### config.mk
export PLATFORM = asap7
export DESIGN_NAME = riscv_multicycle_ctrl
export DESIGN_NICKNAME = d
export VERILOG_FILES = /design/src/rtl/riscv_pkg.sv /design/src/rtl/riscv_branch_cond.sv /design/src/rtl/riscv_multicycle_ctrl.sv
export SDC_FILE = /design/constraint.sdc
export NUM_CORES = 1
export LEC_CHECK = 0
export ABC_AREA = 1
export BUFFER_PORTS_ARGS = -buffer_cell BUFx2_ASAP7_75t_R
export CORE_ASPECT_RATIO = 1.25
export CORE_MARGIN = 1
export CORE_UTILIZATION = 40
export CORNER = BC
export DETAILED_ROUTE_END_ITERATION = 7
export PLACE_DENSITY = 0.66
export SLEW_MARGIN = 20
export SYNTH_ARGS = -nofsm -noshare
export SYNTH_HDL_FRONTEND = slang
export SYNTH_SLANG_ARGS = --single-unit
export TNS_END_PERCENT = 30
### constraint.sdc
# times in ps, capacitances in fF
create_clock -name clk -period 250 [get_ports clk]
set_input_delay 12.5 -clock clk [delete_from_list [all_inputs] [get_ports clk]]
set_output_delay 12.5 -clock clk [all_outputs]
set_load 2 [all_outputs]
### src/rtl/riscv_pkg.sv
// Shared encodings for the multi-cycle RV32I core: opcodes, ALU/mux selects,
// main-FSM states and the per-state control word.
package riscv_pkg;

    localparam logic [6:0] OP_LOAD   = 7'b0000011;
    localparam logic [6:0] OP_STORE  = 7'b0100011;
    localparam logic [6:0] OP_R      = 7'b0110011;
    localparam logic [6:0] OP_I      = 7'b0010011;
    localparam logic [6:0] OP_BRANCH = 7'b1100011;
    localparam logic [6:0] OP_JAL    = 7'b1101111;
    localparam logic [6:0] OP_JALR   = 7'b1100111;
    localparam logic [6:0] OP_LUI    = 7'b0110111;
    localparam logic [6:0] OP_AUIPC  = 7'b0010111;

    localparam logic [1:0] ALUOP_R   = 2'b00;
    localparam logic [1:0] ALUOP_BR  = 2'b01;
    localparam logic [1:0] ALUOP_ADD = 2'b10;
    localparam logic [1:0] ALUOP_I   = 2'b11;

    localparam logic [1:0] SRCA_PC    = 2'b00;
    localparam logic [1:0] SRCA_OLDPC = 2'b01;
    localparam logic [1:0] SRCA_RS1   = 2'b10;

    localparam logic [1:0] SRCB_RS2  = 2'b00;
    localparam logic [1:0] SRCB_IMM  = 2'b01;
    localparam logic [1:0] SRCB_FOUR = 2'b10;

    localparam logic [1:0] RES_ALUREG = 2'b00;
    localparam logic [1:0] RES_MEM    = 2'b01;
    localparam logic [1:0] RES_ALU    = 2'b10;

    localparam logic [2:0] F3_BEQ  = 3'b000;
    localparam logic [2:0] F3_BNE  = 3'b001;
    localparam logic [2:0] F3_BLT  = 3'b100;
    localparam logic [2:0] F3_BGE  = 3'b101;
    localparam logic [2:0] F3_BLTU = 3'b110;
    localparam logic [2:0] F3_BGEU = 3'b111;

    typedef enum logic [3:0] {
        S_IDLE, S_FETCH, S_DECODE, S_MEM_ADR, S_MEM_RD, S_MEM_WB, S_MEM_WR, S_EXEC_R,
        S_EXEC_I, S_ALU_WB, S_BRANCH, S_JAL, S_JALR, S_LUI, S_AUIPC, S_TRAP
    } state_t;

    // Registered (Moore) part of the control word; the mem_ready/flag terms are added in the top.
    typedef struct packed {
        logic       mem_req;
        logic       mem_we;
        logic       adr_src;
        logic       reg_write;
        logic       pc_write;
        logic       retire;
        logic       halt;
        logic [1:0] alu_op;
        logic [1:0] alu_src_a;
        logic [1:0] alu_src_b;
        logic [1:0] result_src;
    } ctrl_t;

    function automatic state_t decode_next(input logic [6:0] op);
        state_t s;
        case (op)
            OP_LOAD, OP_STORE: s = S_MEM_ADR;
            OP_R:              s = S_EXEC_R;
            OP_I:              s = S_EXEC_I;
            OP_BRANCH:         s = S_BRANCH;
            OP_JAL:            s = S_JAL;
            OP_JALR:           s = S_JALR;
            OP_LUI:            s = S_LUI;
            OP_AUIPC:          s = S_AUIPC;
            default:           s = S_TRAP;
        endcase
        return s;
    endfunction

    function automatic ctrl_t moore_ctrl(input state_t s);
        ctrl_t c;
        c = '0;
        case (s)
            S_FETCH: begin
                c.mem_req    = 1'b1;
                c.alu_src_a  = SRCA_PC;
                c.alu_src_b  = SRCB_FOUR;
                c.alu_op     = ALUOP_ADD;
                c.result_src = RES_ALU;
            end
            S_DECODE: begin
                c.alu_src_a = SRCA_OLDPC;
                c.alu_src_b = SRCB_IMM;
                c.alu_op    = ALUOP_ADD;
            end
            S_MEM_ADR: begin
                c.alu_src_a = SRCA_RS1;
                c.alu_src_b = SRCB_IMM;
                c.alu_op    = ALUOP_ADD;
            end
            S_MEM_RD: begin
                c.mem_req = 1'b1;
                c.adr_src = 1'b1;
            end
            S_MEM_WB: begin
                c.reg_write  = 1'b1;
                c.result_src = RES_MEM;
                c.retire     = 1'b1;
            end
            S_MEM_WR: begin
                c.mem_req = 1'b1;
                c.mem_we  = 1'b1;
                c.adr_src = 1'b1;
            end
            S_EXEC_R: begin
                c.alu_src_a = SRCA_RS1;
                c.alu_src_b = SRCB_RS2;
                c.alu_op    = ALUOP_R;
            end
            S_EXEC_I: begin
                c.alu_src_a = SRCA_RS1;
                c.alu_src_b = SRCB_IMM;
                c.alu_op    = ALUOP_I;
            end
            S_ALU_WB: begin
                c.reg_write  = 1'b1;
                c.result_src = RES_ALUREG;
                c.retire     = 1'b1;
            end
            S_BRANCH: begin
                c.alu_src_a  = SRCA_RS1;
                c.alu_src_b  = SRCB_RS2;
                c.alu_op     = ALUOP_BR;
                c.result_src = RES_ALUREG;
            end
            S_JAL: begin
                c.pc_write   = 1'b1;
                c.result_src = RES_ALUREG;
                c.alu_src_a  = SRCA_OLDPC;
                c.alu_src_b  = SRCB_FOUR;
                c.alu_op     = ALUOP_ADD;
            end
            S_JALR: begin
                c.pc_write   = 1'b1;
                c.result_src = RES_ALU;
                c.alu_src_a  = SRCA_RS1;
                c.alu_src_b  = SRCB_IMM;
                c.alu_op     = ALUOP_ADD;
            end
            S_LUI: begin
                // The datapath forces operand A to zero for LUI.
                c.alu_src_a = SRCA_PC;
                c.alu_src_b = SRCB_IMM;
                c.alu_op    = ALUOP_ADD;
            end
            S_AUIPC: begin
                c.alu_src_a = SRCA_OLDPC;
                c.alu_src_b = SRCB_IMM;
                c.alu_op    = ALUOP_ADD;
            end
            S_TRAP:  c.halt = 1'b1;
            default: c = '0;
        endcase
        return c;
    endfunction

endpackage

### src/rtl/riscv_branch_cond.sv
// Branch resolution: maps func3 and the SUB flags to taken/legal.
module riscv_branch_cond
    import riscv_pkg::*;
(
    input  logic [2:0] func3,
    input  logic       alu_zero,
    input  logic       alu_lt,
    input  logic       alu_ltu,
    output logic       taken,
    output logic       legal
);

    // NOTE: every output gets a default before the case so no latch is inferred.
    always_comb begin
        taken = 1'b0;
        legal = 1'b1;
        case (func3)
            F3_BEQ:  taken = alu_zero;
            F3_BNE:  taken = !alu_zero;
            F3_BLT:  taken = alu_lt;
            F3_BGE:  taken = !alu_lt;
            F3_BLTU: taken = alu_ltu;
            F3_BGEU: taken = !alu_ltu;
            default: legal = 1'b0;
        endcase
    end

endmodule

### src/rtl/riscv_multicycle_ctrl.sv
// Main control FSM of the multi-cycle RV32I core: sequences fetch/decode/execute/
// memory/writeback, counts retired instructions and traps on illegal encodings.
module riscv_multicycle_ctrl
    import riscv_pkg::*;
#(
    parameter int INSTRET_W = 32
) (
    input  logic                 clk,
    input  logic                 rst_n,
    input  logic [6:0]           opcode,
    input  logic [2:0]           func3,
    input  logic                 alu_zero,
    input  logic                 alu_lt,
    input  logic                 alu_ltu,
    input  logic                 mem_ready,
    output logic                 mem_req,
    output logic                 mem_we,
    output logic                 adr_src,
    output logic                 ir_write,
    output logic                 pc_write,
    output logic                 reg_write,
    output logic [1:0]           alu_op,
    output logic [1:0]           alu_src_a,
    output logic [1:0]           alu_src_b,
    output logic [1:0]           result_src,
    output logic                 retire,
    output logic [INSTRET_W-1:0] instret,
    output logic                 halt
);

    state_t state, nxt;
    ctrl_t  ctrl_q;
    logic   br_taken, br_legal;

    riscv_branch_cond u_branch_cond (
        .func3    (func3),
        .alu_zero (alu_zero),
        .alu_lt   (alu_lt),
        .alu_ltu  (alu_ltu),
        .taken    (br_taken),
        .legal    (br_legal)
    );

    always_comb begin
        nxt = state;
        case (state)
            S_IDLE:    nxt = S_FETCH;
            S_FETCH:   if (mem_ready) nxt = S_DECODE;
            S_DECODE:  nxt = decode_next(opcode);
            S_MEM_ADR: nxt = (opcode == OP_STORE) ? S_MEM_WR : S_MEM_RD;
            S_MEM_RD:  if (mem_ready) nxt = S_MEM_WB;
            S_MEM_WB:  nxt = S_FETCH;
            S_MEM_WR:  if (mem_ready) nxt = S_FETCH;
            S_EXEC_R, S_EXEC_I, S_JAL, S_JALR, S_LUI, S_AUIPC: nxt = S_ALU_WB;
            S_ALU_WB:  nxt = S_FETCH;
            S_BRANCH:  nxt = br_legal ? S_FETCH : S_TRAP;
            S_TRAP:    nxt = S_TRAP;
            default:   nxt = S_TRAP;
        endcase
    end

    // Control word is registered from the next state, so it is valid from the
    // first cycle of each state and clears asynchronously with rst_n.
    // NOTE: sequential state uses non-blocking assignments only.
    always_ff @(posedge clk or negedge rst_n) begin
        if (!rst_n) begin
            state  <= S_IDLE;
            ctrl_q <= '0;
        end else begin
            state  <= nxt;
            ctrl_q <= moore_ctrl(nxt);
        end
    end

    assign mem_req    = ctrl_q.mem_req;
    assign mem_we     = ctrl_q.mem_we;
    assign adr_src    = ctrl_q.adr_src;
    assign reg_write  = ctrl_q.reg_write;
    assign alu_op     = ctrl_q.alu_op;
    assign alu_src_a  = ctrl_q.alu_src_a;
    assign alu_src_b  = ctrl_q.alu_src_b;
    assign result_src = ctrl_q.result_src;
    assign halt       = ctrl_q.halt;

    // Handshake- and flag-dependent terms stay combinational.
    assign ir_write = (state == S_FETCH) && mem_ready;
    assign pc_write = ctrl_q.pc_write
                    || ((state == S_FETCH) && mem_ready)
                    || ((state == S_BRANCH) && br_legal && br_taken);
    assign retire   = ctrl_q.retire
                    || ((state == S_MEM_WR) && mem_ready)
                    || ((state == S_BRANCH) && br_legal);

    always_ff @(posedge clk or negedge rst_n) begin
        if (!rst_n)
            instret <= '0;
        else if (retire)
            instret <= instret + INSTRET_W'(1);
    end

endmodule
### asap7_excerpts/config.mk
# Some lines of asap7/config.mk
# The design's config.mk overrides what is set with ?=.
export DONT_USE_CELLS          = *x1p*_ASAP7* *xp*_ASAP7*
export DONT_USE_CELLS          += SDF* ICG*
export PLACE_DENSITY ?= 0.60
export MIN_ROUTING_LAYER       ?= M2
export MIN_CLK_ROUTING_LAYER   ?= M4
export MAX_ROUTING_LAYER       ?= M7
### asap7_excerpts/tech.lef
# Some lines of asap7/lef/asap7_tech_1x_201209.lef
LAYER M2
  TYPE ROUTING ;
  DIRECTION HORIZONTAL ;
  WIDTH 0.018 ;
  PITCH 0.045 0.036 ;
END M2
LAYER M3
  TYPE ROUTING ;
  DIRECTION VERTICAL ;
  PITCH 0.036 ;
  WIDTH 0.018 ;
END M3
LAYER M4
  TYPE ROUTING ;
  DIRECTION HORIZONTAL ;
  PITCH 0.048 ;
  WIDTH 0.024 ;
END M4
LAYER M5
  TYPE ROUTING ;
  DIRECTION VERTICAL ;
  PITCH 0.048 ;
  WIDTH 0.024 ;
END M5
LAYER M6
  TYPE ROUTING ;
  DIRECTION HORIZONTAL ;
  PITCH 0.064 ;
  WIDTH 0.032 ;
END M6
LAYER M7
  TYPE ROUTING ;
  DIRECTION VERTICAL ;
  PITCH 0.064 ;
  WIDTH 0.032 ;
  TYPE ROUTING ;
  DIRECTION VERTICAL ;
END M7
# Some lines of asap7/lef/asap7sc7p5t_28_R_1x_220121a.lef
SITE asap7sc7p5t
  CLASS CORE ;
  SIZE 0.054 BY 0.270 ;
END asap7sc7p5t
### asap7_excerpts/setRC.tcl
# Some lines of asap7/setRC.tcl
# Resistance in kohm and capacitance in fF, per um of wire. Final timing uses extracted values instead.
set_layer_rc -layer M2 -resistance 4.62311E-02 -capacitance 1.84542E-01
set_layer_rc -layer M3 -resistance 3.63251E-02 -capacitance 1.53955E-01
set_layer_rc -layer M4 -resistance 2.03083E-02 -capacitance 1.89434E-01
set_layer_rc -layer M5 -resistance 1.93005E-02 -capacitance 1.71593E-01
set_layer_rc -layer M6 -resistance 1.18619E-02 -capacitance 1.76146E-01
set_layer_rc -layer M7 -resistance 1.25311E-02 -capacitance 1.47030E-01
set_wire_rc -signal -resistance 3.23151E-02 -capacitance 1.73323E-01
set_wire_rc -clock -resistance 5.13971E-02 -capacitance 1.44549E-01
### asap7_excerpts/cells.lib
/* Excerpt of the cell library that the flow read, with its values unchanged. Cells: for some kinds
   of gate, the type with the most total area after synthesis of run 1. Some cells of the worst
   setup path after layout of run 1 are included. Delay tables are given for some arcs of that path.
   All files have the units and conditions of the first. Everything else is left out. */
/* asap7/lib/NLDM/asap7sc7p5t_INVBUF_RVT_FF_nldm_220122.lib.gz */
library (asap7sc7p5t_INVBUF_RVT_FF_nldm_211120) {
  delay_model : table_lookup;
  capacitive_load_unit (1,ff);
  leakage_power_unit : "1pW";
  time_unit : "1ps";
  voltage_unit : "1V";
  nom_temperature : 0;
  nom_voltage : 0.77;
  operating_conditions (PVT_0P77V_0C) {
    process : 1;
    temperature : 0;
    voltage : 0.77;
  }
  lu_table_template (delay_template_7x7_x1) {
    variable_1 : input_net_transition;
    variable_2 : total_output_net_capacitance;
  }
  cell (BUFx3_ASAP7_75t_R) {
    area : 0.08748;
    pin (Y) {
      direction : output;
      function : "A";
      timing () {
        related_pin : "A";
        timing_sense : positive_unate;
        timing_type : combinational;
        cell_fall (delay_template_7x7_x1) {
          index_1 ("5, 10, 20, 40, 80, 160, 320");
          index_2 ("1.44, 2.88, 5.76, 11.52, 23.04, 46.08, 92.16");
          values ( \
            "12.1753, 13.7857, 16.5021, 21.2998, 30.376, 48.2728, 83.9723", \
            "13.7892, 15.4008, 18.1104, 22.91, 31.9999, 49.9048, 85.5989", \
            "16.8735, 18.4813, 21.196, 26.0084, 35.091, 52.977, 88.6855", \
            "21.4569, 23.1935, 26.0286, 30.9357, 40.0614, 57.9568, 93.6266", \
            "27.9178, 29.7985, 32.795, 37.8172, 47.0131, 64.9496, 100.498", \
            "36.7644, 38.8452, 42.1467, 47.4446, 56.6964, 74.5096, 110.114", \
            "49.6091, 51.953, 55.6697, 61.3955, 71.0156, 88.8578, 124.479" \
          );
        }
      }
    }
    pin (A) {
      direction : input;
      capacitance : 0.693513;
    }
  }
}
/* asap7/lib/NLDM/asap7sc7p5t_SIMPLE_RVT_FF_nldm_211120.lib.gz */
library (asap7sc7p5t_SIMPLE_RVT_FF_nldm_250407) {
  lu_table_template (delay_template_7x7) {
    variable_1 : input_net_transition;
    variable_2 : total_output_net_capacitance;
  }
  cell (AND2x2_ASAP7_75t_R) {
    area : 0.08748;
    pin (Y) {
      direction : output;
      function : "(A * B)";
      timing () {
        related_pin : "B";
        timing_sense : positive_unate;
        timing_type : combinational;
        cell_rise (delay_template_7x7) {
          index_1 ("5, 10, 20, 40, 80, 160, 320");
          index_2 ("1.44, 2.88, 5.76, 11.52, 23.04, 46.08, 92.16");
          values ( \
            "14.5526, 17.064, 21.3821, 29.3052, 44.6323, 75.0805, 135.871", \
            "16.0074, 18.5079, 22.8394, 30.7643, 46.0984, 76.553, 137.348", \
            "18.674, 21.1732, 25.5252, 33.439, 48.7714, 79.2408, 140.036", \
            "22.2, 24.7497, 29.1523, 37.1895, 52.5519, 83.0027, 143.811", \
            "26.787, 29.3834, 33.8191, 41.8233, 57.2419, 87.7866, 148.593", \
            "32.2677, 35.0826, 39.6322, 47.6557, 62.9111, 93.4601, 154.605", \
            "38.3376, 41.5458, 46.4652, 54.6509, 69.957, 100.328, 161.188" \
          );
        }
      }
    }
    pin (A) {
      direction : input;
      capacitance : 0.565527;
    }
    pin (B) {
      direction : input;
      capacitance : 0.577011;
    }
  }
  cell (NAND2x1_ASAP7_75t_R) {
    area : 0.08748;
    cell_leakage_power : 73.0228;
    leakage_power () {
      value : 73.0228;
    }
    pin (Y) {
      direction : output;
      function : "(!A) + (!B)";
    }
    pin (A) {
      direction : input;
      capacitance : 1.07898;
    }
    pin (B) {
      direction : input;
      capacitance : 1.08055;
    }
  }
  cell (NOR2x1_ASAP7_75t_R) {
    area : 0.08748;
    cell_leakage_power : 45.8729;
    leakage_power () {
      value : 45.8729;
    }
    pin (Y) {
      direction : output;
      function : "(!A * !B)";
    }
    pin (A) {
      direction : input;
      capacitance : 1.08944;
    }
    pin (B) {
      direction : input;
      capacitance : 1.10419;
    }
  }
}
/* asap7/lib/NLDM/asap7sc7p5t_SEQ_RVT_FF_nldm_220123.lib */
library (asap7sc7p5t_SEQ_RVT_FF_nldm_220123) {
  lu_table_template (delay_template_7x7) {
    variable_1 : input_net_transition;
    variable_2 : total_output_net_capacitance;
  }
  cell (DFFASRHQNx1_ASAP7_75t_R) {
    area : 0.37908;
    leakage_power () {
      value : 190.671;
    }
    pin (QN) {
      direction : output;
      function : "IQN";
      timing () {
        related_pin : "CLK";
        timing_sense : non_unate;
        timing_type : rising_edge;
        cell_fall (delay_template_7x7) {
          index_1 ("5, 10, 20, 40, 80, 160, 320");
          index_2 ("0.72, 1.44, 2.88, 5.76, 11.52, 23.04, 46.08");
          values ( \
            "36.5224, 40.4407, 46.7566, 56.3899, 71.9257, 99.6584, 153.253", \
            "38.0546, 41.9779, 48.2945, 57.9249, 73.4601, 101.169, 154.744", \
            "40.8568, 44.7739, 51.0991, 60.73, 76.2625, 103.966, 157.508", \
            "45.0069, 48.9207, 55.2367, 64.8754, 80.4174, 108.155, 161.747", \
            "50.5199, 54.4289, 60.7485, 70.3828, 85.9414, 113.695, 167.257", \
            "57.7569, 61.6462, 67.9493, 77.5765, 93.1119, 120.851, 174.49", \
            "66.8251, 70.6945, 76.9778, 86.5942, 102.135, 129.85, 183.41" \
          );
        }
      }
    }
    pin (CLK) {
      direction : input;
      capacitance : 0.503152;
    }
    pin (D) {
      direction : input;
      capacitance : 0.623429;
    }
    pin (RESETN) {
      direction : input;
      capacitance : 0.802909;
    }
    pin (SETN) {
      direction : input;
      capacitance : 1.16446;
    }
    ff (IQN,IQNN) {
      clear : "!SETN";
      clocked_on : "CLK";
      next_state : "!D";
      preset : "!RESETN";
    }
  }
}
# [Use of the excerpt's cells after synthesis of run 1]
[synth_cell_usage] cell_type="DFFASRHQNx1" n=50 total_area_um2=18.954
[synth_cell_usage] cell_type="NAND2x1" n=55 total_area_um2=4.811
[synth_cell_usage] cell_type="NOR2x1" n=54 total_area_um2=4.724
[synth_cell_usage] cell_type="AND2x2" n=10 total_area_um2=0.875
[synth_cell_usage] cell_type="types not in the excerpt (25)" n=208 total_area_um2=19.508
[synth_cell_usage] cell_type="all cells" n=377 total_area_um2=48.872

# [Slew, load and delay along the final worst setup path of run 1]
# With extracted wires. A load is pins plus wire; the timer also models wire resistance, so a delay can differ from the table's value at that load.
[layout_launch] path_kind="reg2reg" launch_clk_at_ps=44.1
[layout_path_arcs] cell_type="DFFASRHQNx1" arc="CLK to QN" edge_in_out="rise to fall" wire_delay_in_ps=0.0 in_slew_ps=21.3 fanout=2 load_fF=3.36 arc_delay_ps=52.9 out_arrival_ps=97.0
[layout_path_arcs] cell_type="BUFx3" arc="A to Y" edge_in_out="fall to fall" wire_delay_in_ps=0.1 in_slew_ps=29.8 fanout=5 load_fF=5.28 arc_delay_ps=23.0 out_arrival_ps=120.0
[layout_path_arcs] cell_type="NOR2x2" arc="A to Y" edge_in_out="fall to rise" wire_delay_in_ps=0.3 in_slew_ps=13.0 fanout=4 load_fF=3.47 arc_delay_ps=11.3 out_arrival_ps=131.7
[layout_path_arcs] cell_type="AND2x2" arc="B to Y" edge_in_out="rise to rise" wire_delay_in_ps=0.3 in_slew_ps=16.7 fanout=3 load_fF=3.68 arc_delay_ps=21.3 out_arrival_ps=153.3
[layout_path_arcs] cell_type="AOI21x1" arc="B to Y" edge_in_out="rise to fall" wire_delay_in_ps=0.4 in_slew_ps=15.6 fanout=3 load_fF=3.99 arc_delay_ps=14.2 out_arrival_ps=167.9
[layout_path_arcs] cell_type="NAND2x1" arc="A to Y" edge_in_out="fall to rise" wire_delay_in_ps=0.7 in_slew_ps=24.4 fanout=1 load_fF=1.28 arc_delay_ps=15.2 out_arrival_ps=183.7
[layout_path_arcs] cell_type="NOR2x1" arc="A to Y" edge_in_out="rise to fall" wire_delay_in_ps=0.1 in_slew_ps=16.3 fanout=1 load_fF=1.44 arc_delay_ps=12.0 out_arrival_ps=195.8
[layout_path_arcs] cell_type="OAI21x1" arc="B to Y" edge_in_out="fall to rise" wire_delay_in_ps=0.1 in_slew_ps=13.2 fanout=5 load_fF=6.37 arc_delay_ps=14.6 out_arrival_ps=210.5
[layout_path_arcs] cell_type="BUFx3" arc="A to Y" edge_in_out="rise to rise" wire_delay_in_ps=1.2 in_slew_ps=44.0 fanout=3 load_fF=3.40 arc_delay_ps=22.0 out_arrival_ps=233.8
[layout_path_arcs] cell_type="NAND3x1" arc="B to Y" edge_in_out="rise to fall" wire_delay_in_ps=0.2 in_slew_ps=11.3 fanout=1 load_fF=2.16 arc_delay_ps=10.6 out_arrival_ps=244.6
[layout_path_arcs] cell_type="NAND2x2" arc="A to Y" edge_in_out="fall to rise" wire_delay_in_ps=0.2 in_slew_ps=15.4 fanout=1 load_fF=2.28 arc_delay_ps=12.2 out_arrival_ps=256.9
[layout_path_arcs] cell_type="NOR2x2" arc="B to Y" edge_in_out="rise to fall" wire_delay_in_ps=0.2 in_slew_ps=13.5 fanout=2 load_fF=3.79 arc_delay_ps=11.1 out_arrival_ps=268.2
[layout_path_arcs] cell_type="NAND2x2" arc="B to Y" edge_in_out="fall to rise" wire_delay_in_ps=0.3 in_slew_ps=14.5 fanout=1 load_fF=0.71 arc_delay_ps=7.7 out_arrival_ps=276.2
[layout_capture] arrival_time_ps=276.2 required_ps=281.8 path_slack_ps=5.5

==> impl_results.md, run 1 <==
- Outcome: complete, no violations
- Fin cells: 592
- GRT overflow: 0
- PD cells: 21000 mW/mm2
- Hold Crit Class: in2async
- Yosys cell types: 29
- Die Ht: 14.4 um
- CTS clock-pin slew for the worst setup and hold paths: 22 ps
- Clock share of power: 0.128
- Worst setup path endpoint: alu_op[1]$_DFF_PN0_
- Leakage: 32.7 nW
- Data arrival, critical path: 276 ps
- Largest area contributor in the synthesized netlist: DFFASRHQNx1
- Std-Cell Core Area: 119 um2
- Reg-to-reg startpoint: state[1]$_DFF_PN0_
- Initial Util: 0.409
- CP max FO: 5
- Drt drc: 0
- Asr flop ratio synth: 1.00
- Final slew viol count: 0
- Via count: 3220
- Post-synthesis instance area: 48.9 um2
- Synth Area per Inst: 0.130 um2
- Setup TNS: 0 ps
- Clk buf depth: 2
- Fmax: 4.09 GHz
- Switching Share: 0.462
- Placed Cells: 579
- First-pass GRT wire length: 1390 um
- Root Buffer: BUFx4
- Seq/Total Area, Yosys: 0.388
- Tightest Pin Transition: 162 ps
- Hpwl dp: 707 um
- Final wirelength: 840 um
- Overall die width: 11.9 um
- IO Port Bufs: 63
- Vias in the first global route: 3179
- DRT Pass-1 Iters: 2
- Synth top area cells: DFFASRHQNx1 39%, NAND2x1 9.8%, NOR2x1 9.7%
- Die Footprint: 171 um2
- RSZ-0062 raised after global routing: true
- Layout Nets: 517
- Most common cell in the netlist: INVx1
- Std cell rows: 45
- Reg-to-reg critical path endpoint: alu_op[1]$_DFF_PN0_
- Wirelength per Cell: 1.42 um
- Synth top area share: 0.388
- Internal: 0.674 mW
- Io pins: 64
- Area growth syn-to-layout: 21.8%
- Flops & latches, synth: 50
- Crit. End Element: flip-flop
- Final ANT Viol Nets: 0
- Hold Vio Cnt, Final: 0
- Final worst setup slack: 5.55 ps
- Layout cell share with drive strength beyond 1: 0.319
- Fin crit share: 0.978
- Startpoint types: flip-flop
- # setup viols final: 0
- TritonCTS clock tree: built
- Setup WS pre-CTS: 2.99 ps
- Clock Latency Late Sink: 45 ps
- Diode count: 0
- DR WL M3: 460 um
- GRT Total Usage: 0.0630
- Largest net degree at the start of global routing: 51
- Starting DRC count in detailed routing: 35
- Synth top cells by count: 72 x INVx1, 55 x NAND2x1, 54 x NOR2x1, 50 x DFFASRHQNx1, 26 x XOR2x2
- WP data required: 282 ps
- Sequential share of power: 0.300
- DRT M2 WL: 278 um
- Via density: 5.44
- Max VDD drop: 5550 uV
- Kind of critical path: reg2reg
- Ys flop type: DFFASRHQNx1
- YS warnings: 1
- Final Skew: 3.54 ps
- Final GP Congestion: 0.524
- Cts bufs inserted: 5
- H-tree depth: 2
- Comb pwr share: 0.572
- DR WL M4: 67 um
- Cell count after synthesis: 377
- Worst hold margin: 6.95 ps
- Max Cap Viol: 0
- Fin crit period: 244 ps
- Worst r2r path cells: 12
- Sink Count: 50
- Relative slew slack: 0.493
- Setup crit start: state[1]$_DFF_PN0_
- Net Switching: 0.578 mW
- Reg2reg setup slack: 6 ps
[worst min path at each step]
stage	slack [ps]	from	endpoint	cells after the start
4_1_cts	6	mem_ready	result_src[0]$_DFF_PN0_	4
2_1_floorplan	-4	rst_n	adr_src$_DFF_PN0_	0
6_report	7	rst_n	instret[30]$_DFFE_PN0P_	2
5_1_grt	6	mem_ready	result_src[0]$_DFF_PN0_	4
3_3_place_gp	32	mem_ready	result_src[0]$_DFF_PN0_	2
3_5_place_dp	32	mem_ready	result_src[0]$_DFF_PN0_	2
[timing repair]
item | in CTS | in global routing
setup buffers | 1 | 1
hold buffers | 3 | 0
hold endpoints to repair | 3 | 0
pin swaps | 0 | 1
endpoints found under the setup margin | 1 | 7
gates resized for setup | 0 | 2
[metal layers]
layer / GRT usage / vias up / share of wire
M1: - / 1311 / -
M7: 0 / - / 0
M4: 0.0182 / 39 / 0.080
M6: 0 / 0 / 0
M5: 0.0247 / 0 / 0.042
M2: 0.121 / 1741 / 0.33
M3: 0.140 / 129 / 0.55
[metrics by stage]
stage | cell area, um2 | utilization | power, mW
detailed placement | 58.3 | 0.489 | 1.09
global placement | 58.3 | 0.489 | 1.09
global route | 59.5 | 0.499 | 1.30
finish | 59.5 | 0.499 | 1.25
CTS | 59.4 | 0.497 | 1.25
floorplan | 51.0 | - | 0.957
[kinds of logic after synthesis]
| group | count (synthesis) | synth area share |
|---|---|---|
| XOR/XNOR | 27 | 0.0886 |
| AND/OR/NAND/NOR | 171 | 0.350 |
| flip-flops | 50 | 0.388 |
| other | 1 | 0.000895 |
| buffers and inverters | 93 | 0.0952 |
| AO/OA/AOI/OAI | 35 | 0.0773 |
[flip-flops by register name, summed over array words and instances (netlist names), 2 cells and up]
| signal | flops |
|---|---|
| result_src | 2 |
| alu_op | 2 |
| ctrl_q | 2 |
| alu_src_a | 2 |
| alu_src_b | 2 |
| instret | 32 |
| state | 4 |
[cell usage in the layout (no fill, tap or decap)]
cell type / synthesis / routed
INVx2: 8 / 8
AO21x1: 10 / 10
AND3x4: 1 / 1
AOI21x1: 10 / 10
XNOR2x2: 1 / 1
NOR3x1: 5 / 5
NAND2x1: 55 / 55
AND2x2: 10 / 10
INVx4: 1 / 1
AND2x4: 1 / 1
OR3x1: 1 / 1
NAND3x1: 7 / 7
INVx3: 0 / 2
XOR2x2: 26 / 26
OA21x2: 5 / 5
DFFASRHQNx1: 50 / 50
INVx5: 0 / 1
OR2x2: 2 / 2
AND5x1: 1 / 1
NOR2x2: 8 / 8
NOR2x1: 54 / 54
BUFx4: 0 / 5
AND3x1: 11 / 11
INVx1: 72 / 72
AND4x1: 3 / 3
TIEHIx1: 1 / 50
AOI22x1: 2 / 2
BUFx2: 11 / 66
NAND2x2: 9 / 9
OAI21x1: 8 / 8
BUFx6f: 1 / 1
BUFx3: 0 / 13
OR4x1: 3 / 3
[power by group through the flow]
stage / Clock, mW / Sequential [mW] / Combinational [mW]
after floorplan: 0 / 0.386 / 0.571
after global placement: 0 / 0.386 / 0.700
after detailed placement: 0 / 0.387 / 0.703
after CTS: 0.164 / 0.378 / 0.710
after global routing: 0.173 / 0.380 / 0.750
final: 0.161 / 0.375 / 0.715
[final cells by class]
| cell class | count | area (um2) |
|---|---|---|
| multi-input combinational | 233 | 25.2 |
| tie | 50 | 2.19 |
| tap | 90 | 2.62 |
| clock inverter | 3 | 0.248 |
| clock buffer | 5 | 0.510 |
| sequential | 50 | 19.0 |
| timing repair buffer | 80 | 6.09 |
| inverter | 81 | 3.70 |
| fill | 673 | 59.9 |
[critical path: stages (launching register included)]
cell         delay (ps)
DFFASRHQNx1          53
BUFx3                23
NOR2x2               11
AND2x2               21
AOI21x1              14
NAND2x1              15
NOR2x1               12
OAI21x1              15
BUFx3                22
NAND3x1              11
NAND2x2              12
NOR2x2               11
NAND2x2               8
Power figures use the tool's default switching activity.
==> run 2: changes to the inputs <==
==> constraint.sdc (replaced) <==
# times in ps, capacitances in fF
create_clock -name clk -period 250 [get_ports clk]
set_input_delay 25 -clock clk [delete_from_list [all_inputs] [get_ports clk]]
set_output_delay 25 -clock clk [all_outputs]
set_load 2 [all_outputs]
==> impl_results.md, run 2 (synthesized netlist as in run 1, its figures left out) <==
- Outcome: complete, no violations
- Setup crit start: state[0]$_DFF_PN0_
- Max Cap Viol: 0 (unchanged)
- Largest register FFs: 32 (unchanged)
- Starting DRC count in detailed routing: 56 (+60%)
- Final instance area: 60.6 um2 (+1.8%)
- Std cell rows: 45 (unchanged)
- Via density: 5.42 (-0.43%)
- Fin crit share: 0.972 (-0.00533)
- First-pass GRT wire length: 1440 um (+3.7%)
- Overall die width: 11.9 um (unchanged)
- Startpoint types: flip-flop
- Tot Pwr: 1.32 mW (+5.5%)
- Hpwl dp: 723 um (+2.2%)
- Vias in the first global route: 3181 (+0.063%)
- Initial Util: 0.409 (unchanged)
- Drt drc: 0 (unchanged)
- Placed cell area: 58.4 um2 (about the same)
- Max VDD drop: 5720 uV (+3.0%)
- Most frequent cells in the layout: 71 x INVx1, 64 x BUFx2, 55 x NAND2x1
- Util after Layout: 0.508 (+0.00904)
- Final wirelength: 880 um (+4.8%)
- Root Buffer: BUFx4
- Wirelength per Cell: 1.47 um (+3.5%)
- Data arrival, critical path: 276 ps (about the same)
- Io pins: 64 (unchanged)
- WP data required: 283 ps (about the same)
- Die Footprint: 171 um2 (unchanged)
- Highest Signal Layer: M5
- Layout Nets: 524 (+1.4%)
- Clk buf depth: 2 (unchanged)
- Top flop regs: instret x32, state x4
- TritonCTS clock tree: built
- H-tree depth: 2 (unchanged)
- GRT Total Usage: 0.0649 (+0.00190)
- Tightest Pin Transition: 170 ps (+7.65 ps)
- IO Port Bufs: 63 (unchanged)
- Largest net degree at the start of global routing: 51 (unchanged)
- Diode count: 0 (unchanged)
- Final GP Congestion: 0.529 (+1.1%)
- PD cells: 21800 mW/mm2 (+3.7%)
- Kind of critical path: reg2reg
- RSZ-0062 raised after global routing: true
- CTS clock-pin slew for the worst setup and hold paths: 22 ps (about the same)
- DR WL M4: 72 um (+7.5%)
- Crit. End Element: flip-flop
- CP max FO: 7 (+2)
- DRT M2 WL: 290 um (+4.3%)
- Layout cell share with drive strength beyond 1: 0.330 (+0.0113)
- Clock Latency Late Sink: 45 ps (about the same)
- Relative slew slack: 0.469 (-0.0239)
- Final slew viol count: 0 (unchanged)
- Die Ht: 14.4 um (unchanged)
- DRT Pass-1 Iters: 3 (+1)
- Final Skew: 3.56 ps (+0.0188 ps)
- Fin crit period: 243 ps (-1.33 ps)
- Leakage: 33.6 nW (+2.8%)
- Sink Count: 50 (unchanged)
- Via count: 3244 (+0.75%)
- Commonest non-fill, non-tap cell in the layout: INVx1
- Final ANT Viol Nets: 0 (unchanged)
- Worst r2r path cells: 12 (unchanged)
- Hold Vio Cnt, Final: 0 (unchanged)
- Std-Cell Core Area: 119 um2 (unchanged)
- Hold Crit Class: in2async
- DR WL M3: 484 um (+5.2%)
- Fmax: 4.11 GHz (+0.55%)
- Reg-to-reg startpoint: state[0]$_DFF_PN0_
- # setup viols final: 0 (unchanged)
- Area growth syn-to-layout: 24.0%
- Largest reg by FF count: instret
- GRT overflow: 0 (unchanged)
- Cts bufs inserted: 5 (unchanged)
run 2: stage by stage:
stage               instances  TNS (ps)  hold slack [ps]  setup slack, ps
floorplan                 426         0             8.10             4.95
global placement          579         0             45.2             14.9
detailed placement        579         0             45.3             13.1
CTS                       588         0             7.66            0.317
global route              599     -1.17             7.60            -1.05
finish                    599         0             7.24             6.88
run 2: final timing paths:
kind	end	slack, ps
max in group asynchronous	instret[9]$_DFFE_PN0P_	208
min in group clk	result_src[0]$_DFF_PN0_	9
setup / recovery	alu_op[1]$_DFF_PN0_	7
setup reg to reg	alu_op[1]$_DFF_PN0_	7
hold reg to reg	instret[30]$_DFFE_PN0P_	52
hold / removal	instret[30]$_DFFE_PN0P_	7
run 2: worst max-delay path, stage by stage (launching register included):
cell	delay, ps
DFFASRHQNx1	52
BUFx3	26
NOR2x2	13
AND2x2	22
AOI21x1	14
NAND2x1	14
NOR2x1	12
OAI21x1	13
BUFx3	22
NAND3x1	11
NAND2x2	12
NOR2x2	11
NAND2x2	8
run 2: area by class of cell:
class,instances,area (um2)
Fill cell,670,58.8
Multi-Input combinational cell,233,25.2
Sequential cell,50,19.0
Timing Repair Buffer,87,6.91
Inverter,81,3.72
Tap cell,90,2.62
Tie cell,50,2.19
Clock buffer,5,0.510
Clock inverter,3,0.496
run 2: report_power, final:
| group | internal, mW | switching (mW) |
|---|---|---|
| combinational | 0.333 | 0.446 |
| sequential | 0.332 | 0.0426 |
| clock | 0.0581 | 0.109 |
run 2: what timing repair did:
| item | 4_1_cts | 5_1_grt |
|---|---|---|
| endpoints found under the hold margin | 1 | 0 |
| hold buffers | 1 | 0 |
| setup buffers | 0 | 11 |
| resized for setup | 0 | 2 |
| endpoints found under the setup margin | 0 | 2 |
run 2: per-layer routing:
layer  up-vias  global-route usage
M3         128               0.142
M2        1758               0.133
M7           -                   0
M5           0              0.0220
M4          33              0.0175
M1        1325                   -
M6           0                   0
==> run 3: changes to the inputs <==
- ABC_AREA: 1 -> unset
- PLACE_DENSITY: 0.66 -> 0.67
==> impl_results.md, run 3 <==
- Outcome: complete, no violations
- Area of the multi-input gates: 18.9 um2 (-25%)
- Global Route M2 Usage: 0.110 (-0.0230)
- Tot Pwr: 1.12 mW (-16%)
- Worst setup path endpoint: instret[26]$_DFFE_PN0P_
- Max Cap Viol: 0 (unchanged)
- H-tree depth: 2 (unchanged)
- Seq/Total Area, Yosys: 0.451 (+0.0632)
- Placed Cells: 505 (-13%)
- Max VDD drop: 5450 uV (-4.6%)
- Initial Util: 0.406 (-0.00325)
- Busiest grt layer: M3
- Synth Area per Inst: 0.141 um2 (+8.8%)
- Overall die width: 11.2 um (-6.0%)
- Cell count after synthesis: 298 (-21%)
- Relative slew slack: 0.480 (+0.0112)
- Comb pwr share: 0.535 (-0.055)
- Final Skew: 4.03 ps (+0.475 ps)
- DRT Pass-1 Iters: 3 (unchanged)
- Compound-cell area share of the yosys netlist: 0.120 (+0.0428)
- Internal: 0.707 mW (-2.2%)
- Setup TNS: 0 ps (unchanged)
- Hold Crit Class: in2reg
- Std cell rows: 42 (-6.7%)
- Largest reg by FF count: instret
- Synth top area cells: DFFASRHQNx1 45%, XNOR2x2 8.8%, INVx1 6.6%
- Routing usage on M3: 0.151 (+0.00906)
- Asr flop ratio synth: 1.00 (unchanged)
- Cts bufs inserted: 5 (unchanged)
- Fin cells: 514 (-14%)
- TritonCTS clock tree: built
- GRT overflow: 0 (unchanged)
- RSZ-0062 raised after global routing: true
- Crit. End Element: flip-flop
- Reg2reg setup slack: 2 ps (-4 ps)
- Sink Count: 50 (unchanged)
- Adder-cell area share of the yosys netlist: 0.00625 (+0.00625)
- Io pins: 64 (unchanged)
- WP data required: 280 ps (-3 ps)
- Commonest non-fill, non-tap cell in the layout: BUFx2
- Sequential share of power: 0.296 (+0.012)
- Hold path depth: 3
- Yosys cell types: 34 (+17%)
- Leakage: 29.2 nW (-13%)
- Worst hold margin: 7.94 ps (+0.701 ps)
- Vias in the first global route: 2920 (-8.2%)
- Setup crit start: state[2]$_DFF_PN0_
- Simple-gate share of the synthesized area: 0.204 (-0.146)
- Std-Cell Core Area: 103 um2 (-13%)
- Post-synthesis instance area: 42.0 um2 (-14%)
- Worst r2r path cells: 7 (-5)
- Largest family of logic cells by synthesized area: simple AND/OR/NAND/NOR gates
- Top flop regs: instret x32, state x4
- Net Switching: 0.408 mW (-32%)
- Synth top area share: 0.451 (+0.0632)
- CP max FO: 10 (+3)
- Largest area contributor in the synthesized netlist: DFFASRHQNx1
- Kind of critical path: reg2reg
- CTS clock-pin slew for the worst setup and hold paths: 21 ps (about the same)
- YS warnings: 1 (unchanged)
- Reg-to-reg critical path endpoint: instret[26]$_DFFE_PN0P_
- Most frequent cells in the layout: 65 x BUFx2, 62 x INVx1, 50 x DFFASRHQNx1, 50 x TIEHIx1, 26 x BUFx3
- Layout cell share with drive strength beyond 1: 0.412 (+0.0816)
- Clock share of power: 0.169 (+0.042)
- Synth top cells by count: 63 x INVx1, 50 x DFFASRHQNx1, 23 x XNOR2x2, 20 x AND2x2, 16 x AND3x1
- Fin crit share: 0.990 (+0.0179)
- FILL cells: 569 (-15%)
- Via density: 5.72 (+5.6%)
- Wirelength per Cell: 1.45 um (-1.1%)
- Flops & latches, synth: 50 (unchanged)
- Largest register FFs: 32 (unchanged)
- Clock Latency Late Sink: 44 ps (about the same)
- Starting DRC count in detailed routing: 88 (+57%)
- Hold Vio Cnt, Final: 0 (unchanged)
- Final wirelength: 747 um (-15%)
- Xor/xnor cell area share of the yosys netlist: 0.119 (+0.0308)
- Fmax: 4.04 GHz (-1.8%)
- Via count: 2939 (-9.4%)
- Largest net degree at the start of global routing: 51 (unchanged)
- GRT Total Usage: 0.0637 (-0.00119)
- Layout Nets: 445 (-15%)
- Switching Share: 0.366 (-0.0868)
- Drt drc: 0 (unchanged)
- Reg-to-reg startpoint: state[2]$_DFF_PN0_
- Post-CTS setup buffers: 0 (unchanged)
- M4 Usage GRT: 0.0200 (+0.00250)
- Final GP Congestion: 0.535 (+1.1%)
- IO Port Bufs: 63 (unchanged)
- Clk buf depth: 2 (unchanged)
- Area growth syn-to-layout: 27.2%
- Ys flop type: DFFASRHQNx1
- Die Ht: 13.5 um (-6.3%)
- Final slew viol count: 0 (unchanged)
- Most common cell in the netlist: INVx1
- Final ANT Viol Nets: 0 (unchanged)
- # setup viols final: 0 (unchanged)
- PD cells: 20900 mW/mm2 (-4.2%)
- Data arrival, critical path: 278 ps (+2 ps)
- First-pass GRT wire length: 1240 um (-14%)
- Tightest Pin Transition: 166 ps (-3.59 ps)
- Startpoint types: flip-flop
- Root Buffer: BUFx4
- Diode count: 0 (unchanged)
- Fin crit period: 248 ps (+4.47 ps)
- Register area: 19.0 um2 (unchanged)
- Hpwl dp: 622 um (-14%)
- Die Footprint: 150 um2 (-12%)
## run 3: cell types whose count changed in the layout (fill, tap and decap cells not counted), moves of 10 or more
cell     previous run  this run
AND2x2             10        20
NAND2x1            55         1
NOR2x1             54         7
OR3x1               1        13
XNOR2x2             1        23
XOR2x2             26         5
## run 3: worst min-delay path by stage
stage / startpoint / to
2_1_floorplan: rst_n / adr_src$_DFF_PN0_
3_3_place_gp: mem_ready / result_src[0]$_DFF_PN0_
3_5_place_dp: mem_ready / result_src[0]$_DFF_PN0_
4_1_cts: mem_ready / result_src[0]$_DFF_PN0_
5_1_grt: mem_ready / result_src[0]$_DFF_PN0_
6_report: mem_ready / result_src[0]$_DFF_PN0_
## run 3: power by group through the flow
stage	combinational (mW)	sequential (mW)	clock (mW)
floorplan	0.442	0.337	0
global placement	0.593	0.336	0
detailed placement	0.596	0.338	0
CTS	0.597	0.330	0.194
global route	0.624	0.333	0.202
finish	0.596	0.330	0.189
## run 3: stage by stage
stage          setup WS [ps]  instance area, um2   util
2_1_floorplan          -3.73                44.2      -
3_3_place_gp           -2.85                52.3  0.505
3_5_place_dp           -3.85                52.3  0.505
4_1_cts                 1.76                53.4  0.516
5_1_grt                -3.89                53.5  0.516
6_report                2.41                53.5  0.516
## run 3: layout make-up
type	count	area share
inverters	64	0.0537
multi-input cells	167	0.354
well taps	84	0.0458
tie cells	50	0.0409
clock buffers	8	0.0185
flip-flops and latches	50	0.355
repair buffers	91	0.133
## run 3: kinds of logic after synthesis
logic type,after synthesis
AO/OA/AOI/OAI,44
XOR/XNOR,31
adder cells (fa/ha/maj),2
buffers and inverters,80
flip-flops,50
other,1
AND/OR/NAND/NOR,90
## run 3: per-layer routing
| metal | vias to the layer above | routed length (um) |
|---|---|---|
| M3 | 127 | 433 |
| M6 | 0 | 0 |
| M5 | 0 | 35 |
| M7 | - | 0 |
| M1 | 1174 | - |
| M2 | 1596 | 227 |
| M4 | 42 | 50 |
## run 3: critical path: stages, from the launching register on
cell         delay, ps
DFFASRHQNx1         48
INVx1               14
AND5x2              30
AOI211x1            10
OR4x2               42
OR3x2               37
OR4x1               30
XNOR2x2             21
## run 3: what timing repair did
action                     4_1_cts  5_1_grt
hold endpoints to repair         1        0
gates resized for setup          1        2
setup endpoints to repair       11        8
gates cloned                     0        0
hold buffers                     1        0
pin swaps                        2        1
